===== src/rtl/uart_pkg.sv =====
// Shared UART definitions: data width and the TX/RX queue controller states.
package uart_pkg;

    localparam int UART_DATA_W = 8;

    typedef enum logic [1:0] {
        IDLE,
        LAUNCH,
        WAIT_ACK,
        WAIT_DONE
    } uart_q_state_e;

endpackage


===== src/rtl/uart_tx_queue_if.sv =====
// CPU-side push/status bus and transmitter launch handshake of the TX queue.
interface uart_tx_queue_if
    import uart_pkg::*;
#(
    parameter int DEPTH = 16,
    localparam int AW = $clog2(DEPTH)
);

    logic                   wr_en;
    logic [UART_DATA_W-1:0] wr_data;
    logic                   flush;
    logic                   enable;
    logic                   clr_ovf;
    logic                   full;
    logic                   empty;
    logic [AW:0]            count;
    logic                   overflow;
    logic                   tx_start;
    logic [UART_DATA_W-1:0] tx_data;
    logic                   tx_busy;
    logic                   tx_done;

    modport slave (
        input  wr_en, wr_data, flush, enable, clr_ovf,
        input  tx_busy, tx_done,
        output full, empty, count, overflow,
        output tx_start, tx_data
    );

    modport master (
        output wr_en, wr_data, flush, enable, clr_ovf,
        output tx_busy, tx_done,
        input  full, empty, count, overflow,
        input  tx_start, tx_data
    );

endinterface


===== src/rtl/uart_sync_fifo.sv =====
// Synchronous byte FIFO with wrap-flag pointers and flush; shared by TX and RX.
module uart_sync_fifo
    import uart_pkg::*;
#(
    parameter int DEPTH = 16,
    localparam int AW = $clog2(DEPTH)
) (
    input  logic                   clk,
    input  logic                   reset,
    input  logic                   wr_en_i,
    input  logic [UART_DATA_W-1:0] wr_data_i,
    input  logic                   pop_i,
    input  logic                   flush_i,
    output logic [UART_DATA_W-1:0] rd_data_o,
    output logic                   full_o,
    output logic                   empty_o,
    output logic [AW:0]            count_o
);

    logic [UART_DATA_W-1:0] mem_q [DEPTH];
    logic [AW:0]            wr_ptr_q, wr_ptr_d;
    logic [AW:0]            rd_ptr_q, rd_ptr_d;
    logic                   push;

    // Flush wins over a same-cycle push so the queue really ends up empty.
    assign push = wr_en_i && !full_o && !flush_i;

    always_comb begin
        wr_ptr_d = wr_ptr_q;
        rd_ptr_d = rd_ptr_q;
        if (push) begin
            wr_ptr_d = wr_ptr_q + 1'b1;
        end
        if (flush_i) begin
            rd_ptr_d = wr_ptr_q;
        end else if (pop_i && !empty_o) begin
            rd_ptr_d = rd_ptr_q + 1'b1;
        end
    end

    always_ff @(posedge clk or negedge reset) begin
        if (!reset) begin
            wr_ptr_q <= '0;
            rd_ptr_q <= '0;
        end else begin
            wr_ptr_q <= wr_ptr_d;
            rd_ptr_q <= rd_ptr_d;
        end
    end

    always_ff @(posedge clk) begin
        if (push) begin
            mem_q[wr_ptr_q[AW-1:0]] <= wr_data_i;
        end
    end

    assign rd_data_o = mem_q[rd_ptr_q[AW-1:0]];
    assign empty_o   = (wr_ptr_q == rd_ptr_q);
    assign full_o    = (wr_ptr_q[AW] != rd_ptr_q[AW]) &&
                       (wr_ptr_q[AW-1:0] == rd_ptr_q[AW-1:0]);
    assign count_o   = wr_ptr_q - rd_ptr_q;

endmodule


===== src/rtl/uart_tx_queue.sv =====
// TX byte queue feeding the UART transmitter one frame at a time.
module uart_tx_queue
    import uart_pkg::*;
#(
    parameter int DEPTH = 16,
    localparam int AW = $clog2(DEPTH)
) (
    input logic           clk,
    input logic           reset,
    uart_tx_queue_if.slave bus
);

    uart_q_state_e          state_q, state_d;
    logic [UART_DATA_W-1:0] tx_data_q, tx_data_d;
    logic                   ovf_q, ovf_d;
    logic                   pop;
    logic [UART_DATA_W-1:0] rd_data;
    logic                   fifo_full;
    logic                   fifo_empty;
    logic [AW:0]            fifo_count;

    uart_sync_fifo #(
        .DEPTH (DEPTH)
    ) u_fifo (
        .clk       (clk),
        .reset     (reset),
        .wr_en_i   (bus.wr_en),
        .wr_data_i (bus.wr_data),
        .pop_i     (pop),
        .flush_i   (bus.flush),
        .rd_data_o (rd_data),
        .full_o    (fifo_full),
        .empty_o   (fifo_empty),
        .count_o   (fifo_count)
    );

    always_comb begin
        state_d   = state_q;
        tx_data_d = tx_data_q;
        pop       = 1'b0;
        unique case (state_q)
            IDLE: begin
                if (bus.enable && !fifo_empty && !bus.flush) begin
                    pop       = 1'b1;
                    tx_data_d = rd_data;
                    state_d   = LAUNCH;
                end
            end
            LAUNCH: begin
                state_d = WAIT_ACK;
            end
            WAIT_ACK: begin
                if (bus.tx_busy) begin
                    state_d = WAIT_DONE;
                end
            end
            WAIT_DONE: begin
                if (bus.tx_done) begin
                    state_d = IDLE;
                end
            end
            default: begin
                state_d = IDLE;
            end
        endcase
    end

    // A dropped write sets the flag even when clr_ovf arrives with it.
    always_comb begin
        ovf_d = ovf_q;
        if (bus.wr_en && fifo_full && !bus.flush) begin
            ovf_d = 1'b1;
        end else if (bus.clr_ovf) begin
            ovf_d = 1'b0;
        end
    end

    always_ff @(posedge clk or negedge reset) begin
        if (!reset) begin
            state_q   <= IDLE;
            tx_data_q <= '0;
            ovf_q     <= 1'b0;
        end else begin
            state_q   <= state_d;
            tx_data_q <= tx_data_d;
            ovf_q     <= ovf_d;
        end
    end

    assign bus.full     = fifo_full;
    assign bus.empty    = fifo_empty;
    assign bus.count    = fifo_count;
    assign bus.overflow = ovf_q;
    assign bus.tx_start = (state_q == LAUNCH);
    assign bus.tx_data  = tx_data_q;

endmodule


===== src/flat_wrapper.sv =====
// flat-port wrapper written by rule: the top's interface ports become plain ports
module uart_tx_queue_flat import uart_pkg::*;
#(
    parameter int DEPTH = 16,
    localparam int AW = $clog2(DEPTH)
)
  (clk, reset, bus_wr_en, bus_wr_data, bus_flush, bus_enable, bus_clr_ovf, bus_tx_busy, bus_tx_done, bus_full, bus_empty, bus_count, bus_overflow, bus_tx_start, bus_tx_data);
  uart_tx_queue_if #(.DEPTH(DEPTH)) bus_i ();
  input logic clk;
  input logic reset;
  input wire logic [$bits(bus_i.wr_en)-1:0] bus_wr_en;
  input wire logic [$bits(bus_i.wr_data)-1:0] bus_wr_data;
  input wire logic [$bits(bus_i.flush)-1:0] bus_flush;
  input wire logic [$bits(bus_i.enable)-1:0] bus_enable;
  input wire logic [$bits(bus_i.clr_ovf)-1:0] bus_clr_ovf;
  input wire logic [$bits(bus_i.tx_busy)-1:0] bus_tx_busy;
  input wire logic [$bits(bus_i.tx_done)-1:0] bus_tx_done;
  output wire logic [$bits(bus_i.full)-1:0] bus_full;
  output wire logic [$bits(bus_i.empty)-1:0] bus_empty;
  output wire logic [$bits(bus_i.count)-1:0] bus_count;
  output wire logic [$bits(bus_i.overflow)-1:0] bus_overflow;
  output wire logic [$bits(bus_i.tx_start)-1:0] bus_tx_start;
  output wire logic [$bits(bus_i.tx_data)-1:0] bus_tx_data;
  assign bus_i.wr_en = bus_wr_en;
  assign bus_i.wr_data = bus_wr_data;
  assign bus_i.flush = bus_flush;
  assign bus_i.enable = bus_enable;
  assign bus_i.clr_ovf = bus_clr_ovf;
  assign bus_i.tx_busy = bus_tx_busy;
  assign bus_i.tx_done = bus_tx_done;
  assign bus_full = bus_i.full;
  assign bus_empty = bus_i.empty;
  assign bus_count = bus_i.count;
  assign bus_overflow = bus_i.overflow;
  assign bus_tx_start = bus_i.tx_start;
  assign bus_tx_data = bus_i.tx_data;
  uart_tx_queue #(.DEPTH(DEPTH)) u_core (.clk(clk), .reset(reset), .bus(bus_i));
endmodule

===== config.mk =====
export PLATFORM = ihp-sg13g2
export DESIGN_NAME = uart_tx_queue_flat
export DESIGN_NICKNAME = d
export VERILOG_FILES = /design/src/rtl/uart_pkg.sv /design/src/rtl/uart_tx_queue_if.sv /design/src/rtl/uart_sync_fifo.sv /design/src/rtl/uart_tx_queue.sv /design/src/flat_wrapper.sv
export SDC_FILE = /design/constraint.sdc
export NUM_CORES = 1
export LEC_CHECK = 0
export ABC_AREA = 1
export BUFFER_PORTS_ARGS = -buffer_cell sg13g2_buf_2
export CAP_MARGIN = 20
export CORE_AREA = 22 22 196 199
export DETAILED_ROUTE_END_ITERATION = 16
export DIE_AREA = 0 0 218 221
export PLACE_DENSITY = 0.64
export SLEW_MARGIN = 20
export SYNTH_ARGS = -nofsm -noshare
export SYNTH_HDL_FRONTEND = slang
export SYNTH_HIERARCHICAL = 1
export SYNTH_SLANG_ARGS = --single-unit

===== constraint.sdc =====
create_clock -name clk -period 1.59 [get_ports clk]
set_clock_uncertainty 0.05 [all_clocks]
set_input_delay 0.159 -clock clk [delete_from_list [all_inputs] [get_ports clk]]
set_output_delay 0.159 -clock clk [all_outputs]
set_load 0.01 [all_outputs]

===== ihp-sg13g2_excerpts/config.mk =====
# Some lines of ihp-sg13g2/config.mk
# A value set with ?= is a default, which the design's own settings replace.
export DONT_USE_CELLS += \
sg13g2_lgcp_1 \
sg13g2_sighold \
sg13g2_slgcp_1 \
sg13g2_dfrbp_2
export IO_PLACER_V ?= Metal2
export IO_PLACER_H ?= Metal3
export CORE_MARGIN ?= 17.5
export PLACE_DENSITY ?= 0.65
export MIN_ROUTING_LAYER    ?= Metal2
export MAX_ROUTING_LAYER    ?= Metal5

===== ihp-sg13g2_excerpts/tech.lef =====
# Some lines of ihp-sg13g2/lef/sg13g2_tech.lef
LAYER Metal2
  TYPE ROUTING ;
  DIRECTION VERTICAL ;
  PITCH 0.48 ;
  WIDTH 0.20 ;
END Metal2
LAYER Metal3
  TYPE ROUTING ;
  DIRECTION HORIZONTAL ;
  PITCH 0.42 ;
  WIDTH 0.20 ;
END Metal3
LAYER Metal4
  TYPE ROUTING ;
  DIRECTION VERTICAL ;
  PITCH 0.48 ;
  WIDTH 0.20 ;
END Metal4
LAYER Metal5
  TYPE ROUTING ;
  DIRECTION HORIZONTAL ;
  PITCH 0.42 ;
  WIDTH 0.20 ;
END Metal5
# Some lines of ihp-sg13g2/lef/sg13g2_stdcell.lef
SITE CoreSite
  CLASS CORE ;
  SIZE 0.48 BY 3.78 ;
END CoreSite

===== ihp-sg13g2_excerpts/setRC.tcl =====
# Some lines of ihp-sg13g2/setRC.tcl
# kohm/um and pF/um, for estimates until the routed wires are extracted.
set_layer_rc -layer Metal2 -resistance 2.53519E-03 -capacitance 1.69121E-04
set_layer_rc -layer Metal3 -resistance 1.54329E-03 -capacitance 1.82832E-04
set_layer_rc -layer Metal4 -resistance 6.31424E-04 -capacitance 1.66454E-04
set_layer_rc -layer Metal5 -resistance 6.84051E-04 -capacitance 8.57431E-05
set_wire_rc -signal -resistance 2.07259E-03 -capacitance 1.73072E-04
set_wire_rc -clock -resistance 2.48603E-03 -capacitance 1.44812E-04

===== ihp-sg13g2_excerpts/cells.lib =====
/* Parts of the Liberty data used for synthesis and timing (excerpt, values as in the source). It
   holds, for a selection of cell families, the type with the most instances after synthesis of run
   1. It also covers part of the worst setup path after layout of run 1. Some of that path's arcs
   have their delay table, in full. Of an arc's conditions, only those that set its delay on the
   path are kept. Further tables are examples, with their first few index points only. Everything
   else is left out. */
/* ihp-sg13g2/lib/sg13g2_stdcell_typ_1p20V_25C.lib */
library (sg13g2_stdcell_typ_1p20V_25C) {
  delay_model : table_lookup;
  capacitive_load_unit (1,pf);
  leakage_power_unit : "1pW";
  time_unit : "1ns";
  voltage_unit : "1V";
  nom_temperature : 25;
  nom_voltage : 1.2;
  operating_conditions (sg13g2_stdcell_typ_1p20V_25C) {
    process : 1;
    temperature : 25;
    voltage : 1.2;
  }
  lu_table_template (TIMING_DELAY_7x7ds1) {
    variable_1 : input_net_transition;
    variable_2 : total_output_net_capacitance;
  }
  power_lut_template (passive_POWER_7x1ds1) {
    variable_1 : input_transition_time;
  }
  cell (sg13g2_a21oi_2) {
    area : 14.5152;
    pin (Y) {
      direction : "output";
      function : "!((A1*A2)+B1)";
      max_capacitance : 0.6;
      timing () {
        related_pin : "A1";
        timing_sense : negative_unate;
        timing_type : combinational;
        cell_fall (TIMING_DELAY_7x7ds1) {
          index_1 ("0.0186, 0.0966, 0.174, 0.3294, 0.6408, 1.263, 2.5074");
          index_2 ("0.001, 0.0468, 0.078, 0.1296, 0.216, 0.36, 0.6");
          values ( \
            "0.0360945, 0.133629, 0.197825, 0.303535, 0.480483, 0.774502, 1.26474", \
            "0.0637239, 0.17566, 0.240317, 0.346135, 0.522742, 0.817585, 1.30751", \
            "0.0806653, 0.212489, 0.280869, 0.38807, 0.564745, 0.85905, 1.34941", \
            "0.103948, 0.270867, 0.350547, 0.467041, 0.647822, 0.942339, 1.43191", \
            "0.136403, 0.357858, 0.45845, 0.598073, 0.801582, 1.10925, 1.60085", \
            "0.179835, 0.48178, 0.614215, 0.795996, 1.04603, 1.40259, 1.93011", \
            "0.237309, 0.647697, 0.831107, 1.07427, 1.40553, 1.85557, 2.48591" \
          );
        }
      }
    }
    pin (A1) {
      direction : "input";
      capacitance : 0.00581304;
    }
    pin (A2) {
      direction : "input";
      capacitance : 0.00608028;
    }
    pin (B1) {
      direction : "input";
      capacitance : 0.00564011;
    }
  }
  cell (sg13g2_buf_2) {
    area : 9.072;
    pin (X) {
      direction : "output";
      function : "A";
      max_capacitance : 0.6;
      timing () {
        related_pin : "A";
        timing_sense : positive_unate;
        timing_type : combinational;
        cell_rise (TIMING_DELAY_7x7ds1) {
          index_1 ("0.0186, 0.0966, 0.174, 0.3294, 0.6408, 1.263, 2.5074");
          index_2 ("0.001, 0.0468, 0.078, 0.1296, 0.216, 0.36, 0.6");
          values ( \
            "0.0560683, 0.126202, 0.169967, 0.241918, 0.362315, 0.562233, 0.895548", \
            "0.0935084, 0.164723, 0.20844, 0.280341, 0.400506, 0.601202, 0.934418", \
            "0.117733, 0.190429, 0.234213, 0.306203, 0.42641, 0.626761, 0.960431", \
            "0.152792, 0.229717, 0.272788, 0.344359, 0.46425, 0.664215, 0.997503", \
            "0.200937, 0.287749, 0.330368, 0.401223, 0.520785, 0.719891, 1.05289", \
            "0.26609, 0.368462, 0.411913, 0.48229, 0.601108, 0.800279, 1.13212", \
            "0.354724, 0.48041, 0.528316, 0.600564, 0.719995, 0.917843, 1.24889" \
          );
        }
      }
    }
    pin (A) {
      direction : "input";
      capacitance : 0.00261926;
    }
  }
  cell (sg13g2_dfrbpq_1) {
    area : 48.9888;
    cell_leakage_power : 510.516;
    pin (Q) {
      direction : "output";
      function : "IQ";
      max_capacitance : 0.3;
    }
    pin (CLK) {
      direction : "input";
      capacitance : 0.00276968;
      internal_power () {
        rise_power (passive_POWER_7x1ds1) {
          index_1 ("0.0186, 0.0966, 0.174");
          values ( \
            "0.0110468, 0.0106605, 0.0106869" \
          );
        }
      }
    }
    pin (D) {
      direction : "input";
      capacitance : 0.00141962;
    }
    pin (RESET_B) {
      direction : "input";
      capacitance : 0.00508666;
    }
    ff (IQ,IQN) {
      clear : "RESET_B'";
      clocked_on : "CLK";
      next_state : "D";
    }
  }
  cell (sg13g2_nand2_1) {
    area : 7.2576;
    cell_leakage_power : 81.2456;
    pin (Y) {
      direction : "output";
      function : "!(A*B)";
      max_capacitance : 0.3;
    }
    pin (A) {
      direction : "input";
      capacitance : 0.00288593;
    }
    pin (B) {
      direction : "input";
      capacitance : 0.00297812;
    }
  }
  cell (sg13g2_o21ai_1) {
    area : 9.072;
    cell_leakage_power : 126.64;
    pin (Y) {
      direction : "output";
      function : "!((A1+A2)*B1)";
      max_capacitance : 0.3;
      timing () {
        related_pin : "B1";
        timing_sense : negative_unate;
        timing_type : combinational;
        when : "(!A1 * A2)";
        cell_rise (TIMING_DELAY_7x7ds1) {
          index_1 ("0.0186, 0.0966, 0.174, 0.3294, 0.6408, 1.263, 2.5074");
          index_2 ("0.001, 0.0234, 0.039, 0.0648, 0.108, 0.18, 0.3");
          values ( \
            "0.0262113, 0.103863, 0.156151, 0.242507, 0.386914, 0.627693, 1.0289", \
            "0.049992, 0.147256, 0.200681, 0.287231, 0.43188, 0.672791, 1.0747", \
            "0.0625123, 0.18345, 0.241251, 0.329751, 0.474512, 0.715363, 1.11694", \
            "0.0802571, 0.241576, 0.311932, 0.411152, 0.56194, 0.803997, 1.20556", \
            "0.103777, 0.328262, 0.421662, 0.547293, 0.722422, 0.979961, 1.38616", \
            "0.13537, 0.446501, 0.576663, 0.744918, 0.972709, 1.28196, 1.72688", \
            "0.176977, 0.604649, 0.788552, 1.02673, 1.33513, 1.7471, 2.29607" \
          );
        }
      }
    }
    pin (A1) {
      direction : "input";
      capacitance : 0.00337155;
    }
    pin (A2) {
      direction : "input";
      capacitance : 0.0033406;
    }
    pin (B1) {
      direction : "input";
      capacitance : 0.00320963;
    }
  }
}

* Word level (Yosys, flattened, before mapping) *
Memory sizes are Yosys's and may differ from the RTL's. A register that Yosys moved wholly into a read port is not among the register bits.
Cells that the tools add are included.

cells by class
  $add $sub $neg = 3
  equal/unequal tests = 9
  multiplexer cells = 12
  reduce and logical (&&, ||, !) cells = 17

operators by type and width
  operator               count
  $add A5 B1 Y5 const B  2
  $mux W5                2
  $logic_and A1 B1 Y1    8
  $pmux W2 S4            1
  $mux W1                6
  $mux W2                3
  $eq A5 B5 Y1           1
  $sub A5 B5 Y5          1
  $eq A2 B2 Y1 const B   2
  $eq A4 B4 Y1           1
  $logic_not A1 Y1       4
  $ne A2 B2 Y1 const B   2
  $reduce_bool A2 Y1     2
  $reduce_and A3 Y1      1
  $eq A2 B1 Y1 const B   1
  $logic_not A2 Y1       1
  $ne A2 B1 Y1 const B   1
  $reduce_and A2 Y1      1
  $ne A1 B1 Y1           1

storage, ports and cells
  register bits = 13
  bits in writable memories = 128
  input port bits = 16
  output and inout bits = 17
  word-level logic and storage cells = 46
  memories = 1

memories
  memory               depth  bits a word  read ports  clocked after memory_dff  write ports  line                  RTL
  u_core.u_fifo.mem_q  16     8            1           1                         1            uart_sync_fifo.sv:20  logic [UART_DATA_W-1:0] mem_q [DEPTH];

* Logic depth before layout (Yosys ltp) *
Gate-level depths: netlist of run 1.

  depth in word-level cells = 9
  gate-level depth with buffers = 12
  mapped depth without buffers = 10

* Hierarchy *
Netlist of run 1, hierarchy kept.

by module, submodules not included
  module          times used  cells an instance  area an instance (µm²)  seq. area each (µm²)
  uart_sync_fifo  1           808                12,459.1                6,760.5
  uart_tx_queue   1           57                 916.3                   538.9

* Worst setup path after synthesis of run 1 *
No wires, ideal clock.

  path kind = flip-flop to flip-flop
  start point = register u_core.u_fifo.rd_ptr_q[2]
  end point = register u_core.u_fifo.rd_ptr_q[4]
  library setup time = 127 ps
  data arrival time = 1,377 ps
  required time = 1,413 ps
  slack = 36 ps
  stages on the path, launching flop included = 13
  path buffers = 2
  period minus slack after synthesis = 1,554 ps
  cells stage by stage = dfrbpq_1 -> buf_8 -> xnor2_1 -> nand2_2 -> nor3_1 -> nor3_2 -> nand2_2 -> buf_8 -> inv_1 -> nor2b_1 -> nor2_2 -> nand2_1 -> o21ai_1

on the way
  word-level cells in the longest chain between the ends = 8
  elaborated cells between the ends (all ways) = 11
  classes of those cells = add/sub (1); eq/ne (1); mux (4); reduce/logical (5)

ends and longest elaborated chain
  what                               line                  RTL
  start, declared                    uart_sync_fifo.sv:22  logic [AW:0] rd_ptr_q, rd_ptr_d;
  start signal, assigned             uart_sync_fifo.sv:47  rd_ptr_q <= rd_ptr_d;
  $eq A5 B5 Y1                       uart_sync_fifo.sv:58  assign empty_o = (wr_ptr_q == rd_ptr_q);
  net bus_empty                      flat_wrapper.sv:19    output wire logic [$bits(bus_i.empty)-1:0] bus_empty;
  $logic_not A1 Y1                   uart_tx_queue.sv:43   if (bus.enable && !fifo_empty && !bus.flush) begin
  $logic_and A1 B1 Y1 (2 in series)  uart_tx_queue.sv:43
  $mux W1                            uart_tx_queue.sv:43
  $mux W1                            uart_tx_queue.sv:41   unique case (state_q)
  net u_core.pop                     uart_tx_queue.sv:16   logic pop;
  $logic_and A1 B1 Y1                uart_sync_fifo.sv:36  end else if (pop_i && !empty_o) begin
  $reduce_bool A2 Y1 (no line)       -

The timed path passes the listed nets, and every way through them passes these cells. The select of a mux whose other input is x is not followed.
A chain may end at the register's enable or synchronous reset.

* Worst setup path after layout of run 1 *
  start point = register u_core.u_fifo.wr_ptr_q[1]
  end point = output port bus_count[4]

on the way
  word-level cells in the longest chain between the ends = 1

ends and longest elaborated chain
  what                    line                  RTL
  start, declared         uart_sync_fifo.sv:21  logic [AW:0] wr_ptr_q, wr_ptr_d;
  start signal, assigned  uart_sync_fifo.sv:46  wr_ptr_q <= wr_ptr_d;
  $sub A5 B5 Y5           uart_sync_fifo.sv:61  assign count_o = wr_ptr_q - rd_ptr_q;
  end, declared           flat_wrapper.sv:20    output wire logic [$bits(bus_i.count)-1:0] bus_count;

Every way passes these cells.

* Use of the excerpt's cells after synthesis of run 1 *
cells by type
  cell type         count  area (µm²)
  nand2_1           216    1,567.6
  dfrbpq_1          149    7,299.3
  o21ai_1           140    1,270.1
  buf_2             10     90.7
  other types (24)  350    3,147.6
  total             865    13,375.4

* Worst setup path after layout of run 1, arc by arc *
With extracted wires. A load is pins plus wire; the timer also models wire resistance, so a delay can differ from the table's value at that load.

launch
  path kind = flip-flop to output port
  launch clock arrival = 0.3711 ns

arcs
  cell type  pins    transitions  wire delay to the input (ns)  slew at the input (ns)  load (pF)  arc delay (ns)
  dfrbpq_2   CLK->Q  rise->rise   0.0000                        0.0239                  0.0193     0.1985
  xnor2_1    B->Y    rise->rise   0.0005                        0.0516                  0.0202     0.1756
  nand2_1    B->Y    rise->fall   0.0003                        0.1910                  0.0064     0.1066
  nand2_2    A->Y    fall->rise   0.0000                        0.0663                  0.0104     0.0484
  nand2_2    A->Y    rise->fall   0.0001                        0.0420                  0.0055     0.0446
  o21ai_1    B1->Y   fall->rise   0.0001                        0.0337                  0.0136     0.0767
  a21oi_2    A1->Y   rise->fall   0.0001                        0.1662                  0.0106     0.1060
  xnor2_1    A->Y    fall->rise   0.0002                        0.0721                  0.0075     0.1126
  buf_2      A->X    rise->rise   0.0001                        0.0971                  0.0145     0.1146

at the end point
  data arrival time = 1.3564 ns
  required time = 1.3810 ns
  slack = 0.0246 ns

==> results of run 1 <==
registers in the layout (all words and copies together) (netlist names):
name and cells:
u_core/u_fifo/mem_q 128, u_core/bus.tx_data 8, u_core/u_fifo/rd_ptr_q 5, u_core/u_fifo/wr_ptr_q 5, u_core/state_q 2, u_core/bus.overflow 1
where the power goes:
group	switching, mW	internal, mW	total [mW]
registers	0.636	7.21	7.85
logic	2.44	1.52	3.97
clock network	1.31	3.00	4.32
routing by layer:
metal / track usage, % / routed length [um] / up-vias / part of all wire [%]
Metal1: - / - / 3385 / -
Metal3: 12.2 / 12200 / 134 / 43
Metal4: 0.0653 / 1150 / 0 / 4.1
Metal5: 0 / 0 / - / 0
Metal2: 20.2 / 14800 / 2929 / 53
layout make-up:
class                           instances  area, sq um  area share [%]
Inverter                               59          327            1.96
Multi-Input combinational cell        599         5170            31.0
Timing Repair Buffer                  146         1390            8.35
Sequential cell                       149         7310            43.8
Tie cell                              128          929            5.57
Clock inverter                         11         59.9           0.359
Clock buffer                           49         1500            9.01
what timing repair did:
item                                    CTS  global route
setup buffers                             1             5
endpoints found under the setup margin    2            26
endpoints found under the hold margin    42             0
pin swaps                                 2            10
hold buffers                             13             0
gates resized for setup                   4            23
cells in the mapped netlist, drive strengths merged (4+ instances only):
cell,number,area (sq um)
nand2b,11,99.8
o21ai,140,1270
nand4,4,43.5
buf,57,617
nor4,11,120
nand3,54,490
a22oi,10,108
xnor2,9,131
inv,59,325
nand2,234,1760
dfrbpq,149,7300
a21oi,37,336
nor2,63,483
nor3,14,134
worst min-delay path: stages:
cell     delay (ns)
buf_2          0.06
nand2_1        0.03
nand3_1        0.07
nand3_1        0.05
nand2_1        0.04
kinds of logic after synthesis:
family | Yosys count
flip-flops | 149
AO/OA/AOI/OAI | 188
other | 1
AND/OR/NAND/NOR | 399
buffers and inverters | 116
XOR/XNOR | 12
metrics by stage:
step	utilization [%]	setup WS (ns)	cell area (sq um)
after CTS	54.7	0.000849	16500
final	55.2	0.0246	16700
after global placement	48.7	0.0478	14700
after global routing	55.2	-0.106	16700
after detailed placement	48.7	0.0342	14700
after floorplan	-	0.0355	14300
worst paths after layout:
path / slack [ns] / end / cells after the start / from
worst max-delay path: 0.02 / bus_count[4] / 8 / u_core/u_fifo/wr_ptr_q[1]
worst min-delay path: 0.03 / u_core/state_q[0] / 5 / bus_tx_busy
worst max register to register: 0.07 / u_core/bus.overflow / 7 / u_core/u_fifo/rd_ptr_q[0]
worst min register to register: 0.24 / u_core/u_fifo/mem_q[5][0] / 2 / u_core/u_fifo/mem_q[5][0]
max in group asynchronous: 0.80 / u_core/bus.tx_data[1] / 3 / reset
min in group asynchronous: 0.36 / u_core/u_fifo/rd_ptr_q[4] / 2 / reset
==> flow_summary.yaml, run 1 <==
clock_network:
  clk_pin_slew_worst_paths_ns: 0.02
  clkLatencyLatePin_ns: 0.37
  cts_buffers: 49
  htree_levels: 5
  cts_tree: "done"
  clock-sinks: 149
  root_buffer: "buf_8"
  clk_path_buf_depth: 3
pwr:
  peakVddDrop_mv: 18.0
  p_total_mw: 16.1
  leakage_nw: 939
  p_per_area_nw_per_um2: 967
critical_path:
  crit_chain: "xnor2_1, nand2_1, nand2_2, nand2_2, o21ai_1, a21oi_2, xnor2_1, buf_2"
  slowest_stage: "dfrbpq_2"
  crit_type: "reg -> out"
  worstPathRequired_ns: 1.38
  worst-endpoint-arrival_ns: 1.36
  crit_fanout: 3
  path_buf_inv: 1
  critPathCaptureType: "output pin"
  critPathMaxStageDelay_ns: 0.20
  start_kind: "flop"
  cp_top_family: "XOR/XNOR gates"
layout:
  layout_commonest_cell: "nand2_1"
  drive_gt1_share_pct: 13.7
  nets: 1148
  fin_cells: 1141
  n_antenna_cell: 0
  syn_to_final_growth_pct: 24.8
  fillerInstances: 1709
  final_cell_mix: "210 x nand2_1, 145 x dfrbpq_1, 140 x o21ai_1"
logic_synthesis:
  synth_seq_area_share_pct: 54.6
  syn_area_per_cell_sq_um: 15.5
  ys.flop_type: "dfrbpq_1"
  netlist_area_sq_um: 13400
  synth_comb_area_leader: "simple AND/OR/NAND/NOR gates"
  ys_warn_count: 5
  netlist-cell-type-count: 28
  synth-xor-area-share_pct: 1.30
  ys_seq_elements: 149
  synth.area.mux_share_pct: 0
  netlist_instances: 865
  synthSimpleGateAreaFrac_pct: 24.1
  synth_compound_area_share_pct: 12.9
global_route:
  grt_pass1_vias: 6493
  antenna_found_initial: 0
  grt_overflow: 0
  grtUsageTotal_pct: 7.89
  grt_max_degree: 17
  grt_first_pass_wirelength_um: 43100
floorplan:
  die-area_sq_um: 48200
  coreArea_sq_um: 30200
  num_rows: 46
  fp.dieH_um: 221
  tap_cells: 0
  io_pins: 33
  die_w_um: 218
  initial_core_util_pct: 44.3
detailed_routing:
  drt_first_pass_iters: 4
  wirelength_um: 28100
  route.detailed.drc: 0
  wl_per_cell_um: 24.7
  routed-via-count: 6448
  viasPerCell: 5.65
  ant_nets: 0
  drt_iter0_drc: 388
flow_run:
  cap_violations: 0
placed_design:
  portBuffers: 32
  dp_cells: 1062
  gp_congestion: 0.538
  dp.final_hpwl_um: 21500
sta:
  post-route-period-util_pct: 98.5
  worst_slew_margin_rel_pct: 83.0
  hold_ws_ns: 0.0323
  hold_viol_final: 0
  drv_slew: 0
  drv_fanout: 1
  period_minus_slack_ns: 1.57
  rsz0062_at_grt: "yes"
  finalSetupTns_ns: 0
  setup_viol: 0
  tightest_slew_ns: 0.425
  fmax_ghz: 0.639
min_path:
  hold_path_class: "in -> reg"
outcome:
  violations: "max-fanout violations"
  status: "finished with violations"
(Power assumes the default switching activity.)
==> run 2, diff against run 1 <==
- MAX_ROUTING_LAYER: unset -> Metal4
- SKIP_LAST_GASP: unset -> 1
==> run 2 against run 1 <==
  * The flow finishes with violations (max-fanout violations, negative setup slack)
  * Routed wire length about the same
  * Die area stayed put
  * Sequential power is essentially flat
  * Critical path type unchanged
  * Highest routed layer unchanged
==> flow_summary.yaml, run 2 (synthesized netlist as in run 1, its figures left out) <==
clock_network:
  cts_tree: "done"
  clkLatencyLatePin_ns: 0.38
  clk_path_buf_depth: 3
  clock-sinks: 149
  cts_buffers: 49
  clk_pin_slew_worst_paths_ns: 0.02
  root_buffer: "buf_8"
  htree_levels: 5
floorplan:
  die_w_um: 218
  io_pins: 33
  coreArea_sq_um: 30200
  die-area_sq_um: 48200
  fp.dieH_um: 221
  num_rows: 46
  initial_core_util_pct: 44.3
  tap_cells: 0
critical_path:
  start_kind: "flop"
  crit_type: "reg -> out"
  crit_fanout: 3
  worst-endpoint-arrival_ns: 1.39
  critPathCaptureType: "output pin"
  worstPathRequired_ns: 1.38
layout:
  n_antenna_cell: 0
  layout_commonest_cell: "nand2_1"
  final_cell_mix: "211 x nand2_1, 144 x dfrbpq_1, 140 x o21ai_1"
  fillerInstances: 1702
  drive_gt1_share_pct: 13.4
  syn_to_final_growth_pct: 24.9
  utilization_pct: 55.3
  largest_reg_flops: 128
  nets: 1149
  fin_cells: 1142
detailed_routing:
  route.detailed.drc: 0
  ant_nets: 0
  viasPerCell: 5.61
  wirelength_um: 28100
  drt_iter0_drc: 375
  routed-via-count: 6409
  wl_per_cell_um: 24.6
  drt_first_pass_iters: 4
placed_design:
  gp_congestion: 0.668
  dp_slack_ns: 0.0342
  dp_cells: 1062
  dp.final_hpwl_um: 21500
  portBuffers: 32
sta:
  drv_slew: 0
  setup_viol: 1
  worst_slew_margin_rel_pct: 82.6
  hold_viol_final: 0
  post-route-period-util_pct: 100
  fmax_ghz: 0.627
  rsz0062_at_grt: "yes"
  period_minus_slack_ns: 1.59
  hold_ws_ns: 0.0667
  tightest_slew_ns: 0.436
  setup_slack_ns: -0.00499
  drv_fanout: 1
pwr:
  p_per_area_nw_per_um2: 965
  peakVddDrop_mv: 17.8
  leakage_nw: 939
flow_run:
  cap_violations: 0
min_path:
  hold_path_class: "in -> reg"
global_route:
  grt_overflow: 0
  grt_pass1_vias: 6530
  grtUsagemetal2_pct: 20.2
  metal4_usage_pct: 0.177
  antenna_found_initial: 0
  grt_max_degree: 17
  grtUsageTotal_pct: 11.0
  use_metal3_pct: 12.2
  grt.busiest_layer: "Metal2"
  grt_first_pass_wirelength_um: 43200
outcome:
  status: "finished with violations"
  violations: "max-fanout violations, negative setup slack"
==> run 2: cell count changes in the layout (fill, tap and decap cells not counted), sizes merged <==
cell         before  now
buf             182  181
dlygate4sd3      13   15
==> run 2: power by group <==
group / switching [mW] / internal, mW / total, mW
clock network: 1.31 / 3.00 / 4.32
registers: 0.629 / 7.21 / 7.84
logic: 2.45 / 1.52 / 3.97
total: 4.39 / 11.7 / 16.1
==> run 2: worst max-delay path: stages (launching register included) <==
cell	delay, ns
dfrbpq_2	0.20
xnor2_1	0.18
nand2_1	0.11
nand2_2	0.05
nand2_2	0.05
o21ai_1	0.08
a21oi_2	0.12
xnor2_1	0.12
buf_2	0.11
==> run 2: worst paths after layout <==
kind,from,end,slack [ns],cells past startpoint
worst max-delay path,u_core/u_fifo/wr_ptr_q[1],bus_count[4],-0.005,8
worst min-delay path,bus_wr_en,u_core/u_fifo/wr_ptr_q[1],0.07,5
worst max register to register,u_core/u_fifo/rd_ptr_q[0],u_core/bus.tx_data[6],0.11,10
worst min register to register,u_core/u_fifo/mem_q[9][6],u_core/u_fifo/mem_q[9][6],0.23,2
max in group asynchronous,reset,u_core/bus.tx_data[7],0.79,3
min in group asynchronous,reset,u_core/u_fifo/rd_ptr_q[4],0.36,2
==> run 2: what timing repair did <==
action | 4_1_cts | 5_1_grt
cloned | 0 | 0
resized for setup | 4 | 20
pin swaps | 2 | 10
setup endpoints to repair | 2 | 64
hold buffers | 13 | 2
setup buffers | 1 | 4
endpoints found under the hold margin | 42 | 1
==> run 2: cell type report <==
class,count,area (sq um),share of cell area (%)
clock buffers,49,1500,9.00
clock inverters,11,59.9,0.358
inverters,59,327,1.95
multi-input cells,599,5170,30.9
flip-flops and latches,149,7310,43.7
tie cells,128,929,5.56
repair buffers,147,1410,8.46
==> run 2: routing by layer <==
metal / share of wire [%] / routed length (um) / vias up
Metal1: - / - / 3381
Metal2: 52 / 14700 / 2916
Metal3: 44 / 12300 / 112
Metal4: 4.0 / 1130 / 0
Metal5: 0 / 0 / -
==> run 2: stage by stage <==
step                      instance area [sq um]  power (mW)  TNS [ns]
after CTS                                 16500        16.0         0
after detailed placement                  14700        11.6         0
after global routing                      16700        16.9    -0.223
final                                     16700        16.1  -0.00499
after global placement                    14700        11.6         0
after floorplan                           14300        10.3         0
==> run 3, diff against run 2 <==
- CORE_AREA: 22 22 196 199 -> 22 22 181 215
- DIE_AREA: 0 0 218 221 -> 0 0 203 237
==> run 3 against run 2 <==
  * The flow finishes with violations (max-fanout violations)
  * Hold slack got worse by 0.035 ns
  * Critical path type is now reg -> reg
  * Core utilization is 0.67 points higher
  * Largest power group unchanged
  * Register-to-register slack barely moved
  * Largest cell class unchanged
  * Critical path depth is 1 higher
==> flow_summary.yaml, run 3 (synthesized netlist as in run 1, its figures left out) <==
critical_path:
  worstPathRequired_ns: 1.79
  crit_type: "reg -> reg"
  crit_fanout: 8
  path_buf_inv: 4
  worst-endpoint-arrival_ns: 1.69
  start_kind: "flop"
  critPathMaxStageDelay_ns: 0.22
  critPathCaptureType: "flop"
  slowest_stage: "nand2_1"
  cpMostUsedCell: "inv_1"
  crit_chain: "inv_1, nand2_1, buf_2, inv_1, nand3_1, and3_1, a21oi_1, inv_1, o21ai_1"
  cp_top_family: "simple AND/OR/NAND/NOR gates"
layout:
  syn_to_final_growth_pct: 25.6
  layout_commonest_cell: "nand2_1"
  largest_reg_flops: 128
  fin_area_sq_um: 16800
  final_cell_mix: "213 x nand2_1, 143 x dfrbpq_1, 140 x o21ai_1"
  n_antenna_cell: 0
  fillerInstances: 1687
  drive_gt1_share_pct: 12.9
  nets: 1154
floorplan:
  initial_core_util_pct: 44.5
  coreArea_sq_um: 30000
  num_rows: 50
  die-area_sq_um: 48100
  fp.dieH_um: 237
  tap_cells: 0
  die_w_um: 203
  io_pins: 33
detailed_routing:
  wirelength_um: 29000
  route.detailed.drc: 0
  drt_first_pass_iters: 5
  wl_per_cell_um: 25.3
  wl_metal3_um: 11600
  routed-via-count: 6576
  ant_nets: 0
  viasPerCell: 5.73
  drt_iter0_drc: 414
  wl_metal4_um: 1560
  metal2_length_um: 15900
  routed.top_layer: "Metal4"
clock_network:
  htree_levels: 5
  clkLatencyLatePin_ns: 0.38
  clock-sinks: 149
  cts_buffers: 49
  clk_path_buf_depth: 3
  root_buffer: "buf_8"
  cts_tree: "done"
  clk_pin_slew_worst_paths_ns: 0.03
sta:
  fmax_ghz: 0.670
  tightest_slew_ns: 0.316
  worst_slew_margin_rel_pct: 87.4
  post-route-period-util_pct: 93.8
  drv_slew: 0
  finalSetupTns_ns: 0
  period_minus_slack_ns: 1.49
  setup_viol: 0
  hold_viol_final: 0
  drv_fanout: 1
outcome:
  status: "finished with violations"
  violations: "max-fanout violations"
global_route:
  grt_overflow: 0
  antenna_found_initial: 0
  grt_pass1_vias: 6423
  grt_max_degree: 17
  grtUsageTotal_pct: 11.5
  grt_first_pass_wirelength_um: 44500
placed_design:
  portBuffers: 32
  gp_congestion: 0.642
  dp.final_hpwl_um: 21900
  dpl_cell_area_sq_um: 14900
flow_run:
  cap_violations: 0
pwr:
  leakage_nw: 920
  p_per_area_nw_per_um2: 968
  peakVddDrop_mv: 31.1
min_path:
  hold_path_class: "in -> reg"
## run 3: cell count changes in the layout (fill, tap and decap cells not counted), moves of 2 or more
cell     before  now
nor3_2        3    1
nand2_2      23   21
buf_1        70   77
buf_2        54   43
nor3_1       11   13
nand2_1     211  213
buf_8        39   42
buf_4         2    8
## run 3: worst reg2reg max path, stage delays in order (launching register included)
cell and delay, ns:
dfrbpq_2 0.20, inv_1 0.08, nand2_1 0.22, buf_2 0.19
inv_1 0.09, nand3_1 0.19, and3_1 0.13, a21oi_1 0.08
inv_1 0.05, o21ai_1 0.08
## run 3: final timing paths
kind | startpoint | to | slack (ns) | depth (start not counted)
max | u_core/u_fifo/rd_ptr_q[1] | u_core/bus.tx_data[3] | 0.1 | 9
min | bus_flush | u_core/bus.tx_data[6] | 0.03 | 4
max reg2reg | u_core/u_fifo/rd_ptr_q[1] | u_core/bus.tx_data[3] | 0.1 | 9
min reg2reg | u_core/u_fifo/mem_q[7][2] | u_core/u_fifo/mem_q[7][2] | 0.24 | 2
max in group asynchronous | reset | u_core/bus.tx_data[1] | 0.87 | 3
min in group asynchronous | reset | u_core/bus.tx_data[5] | 0.33 | 2
## run 3: per-stage QoR
| stage | utilization (%) | cells | hold slack, ns | setup WS, ns | power (mW) |
|---|---|---|---|---|---|
| final | 56.0 | 1147 | 0.0315 | 0.0982 | 16.3 |
| after global routing | 56.0 | 1147 | 0.00942 | -0.00233 | 17.1 |
| after CTS | 55.6 | 1141 | 0.0000163 | 0.00528 | 16.2 |
| after detailed placement | 49.6 | 1067 | 0.229 | 0.0394 | 11.8 |
| after global placement | 49.6 | 1067 | 0.226 | 0.0339 | 11.7 |
| after floorplan | - | 992 | 0.190 | 0.0355 | 10.3 |
## run 3: area by class of cell
class | count | area [sq um] | area share (%)
flip-flops and latches | 149 | 7310 | 43.5
multi-input cells | 599 | 5150 | 30.6
inverters | 59 | 330 | 1.97
clock buffers | 49 | 1500 | 8.95
clock inverters | 11 | 59.9 | 0.356
tie cells | 128 | 929 | 5.53
repair buffers | 152 | 1520 | 9.06
## run 3: what timing repair did
action / 4_1_cts / 5_1_grt
pin swaps: 1 / 4
hold buffers: 14 / 1
endpoints found under the setup margin: 2 / 12
hold endpoints to repair: 40 / 1
resized for setup: 6 / 12
setup buffers: 0 / 5
## run 3: report_power, final
group	switching (mW)	internal, mW
combinational	2.50	1.60
clock	1.35	3.00
sequential	0.597	7.21
## run 3: routing by layer
layer   up-vias  global-route usage [%]
Metal5        -                       -
Metal4        0                   0.244
Metal3      191                    11.5
Metal2     3000                    22.8
Metal1     3385                       -
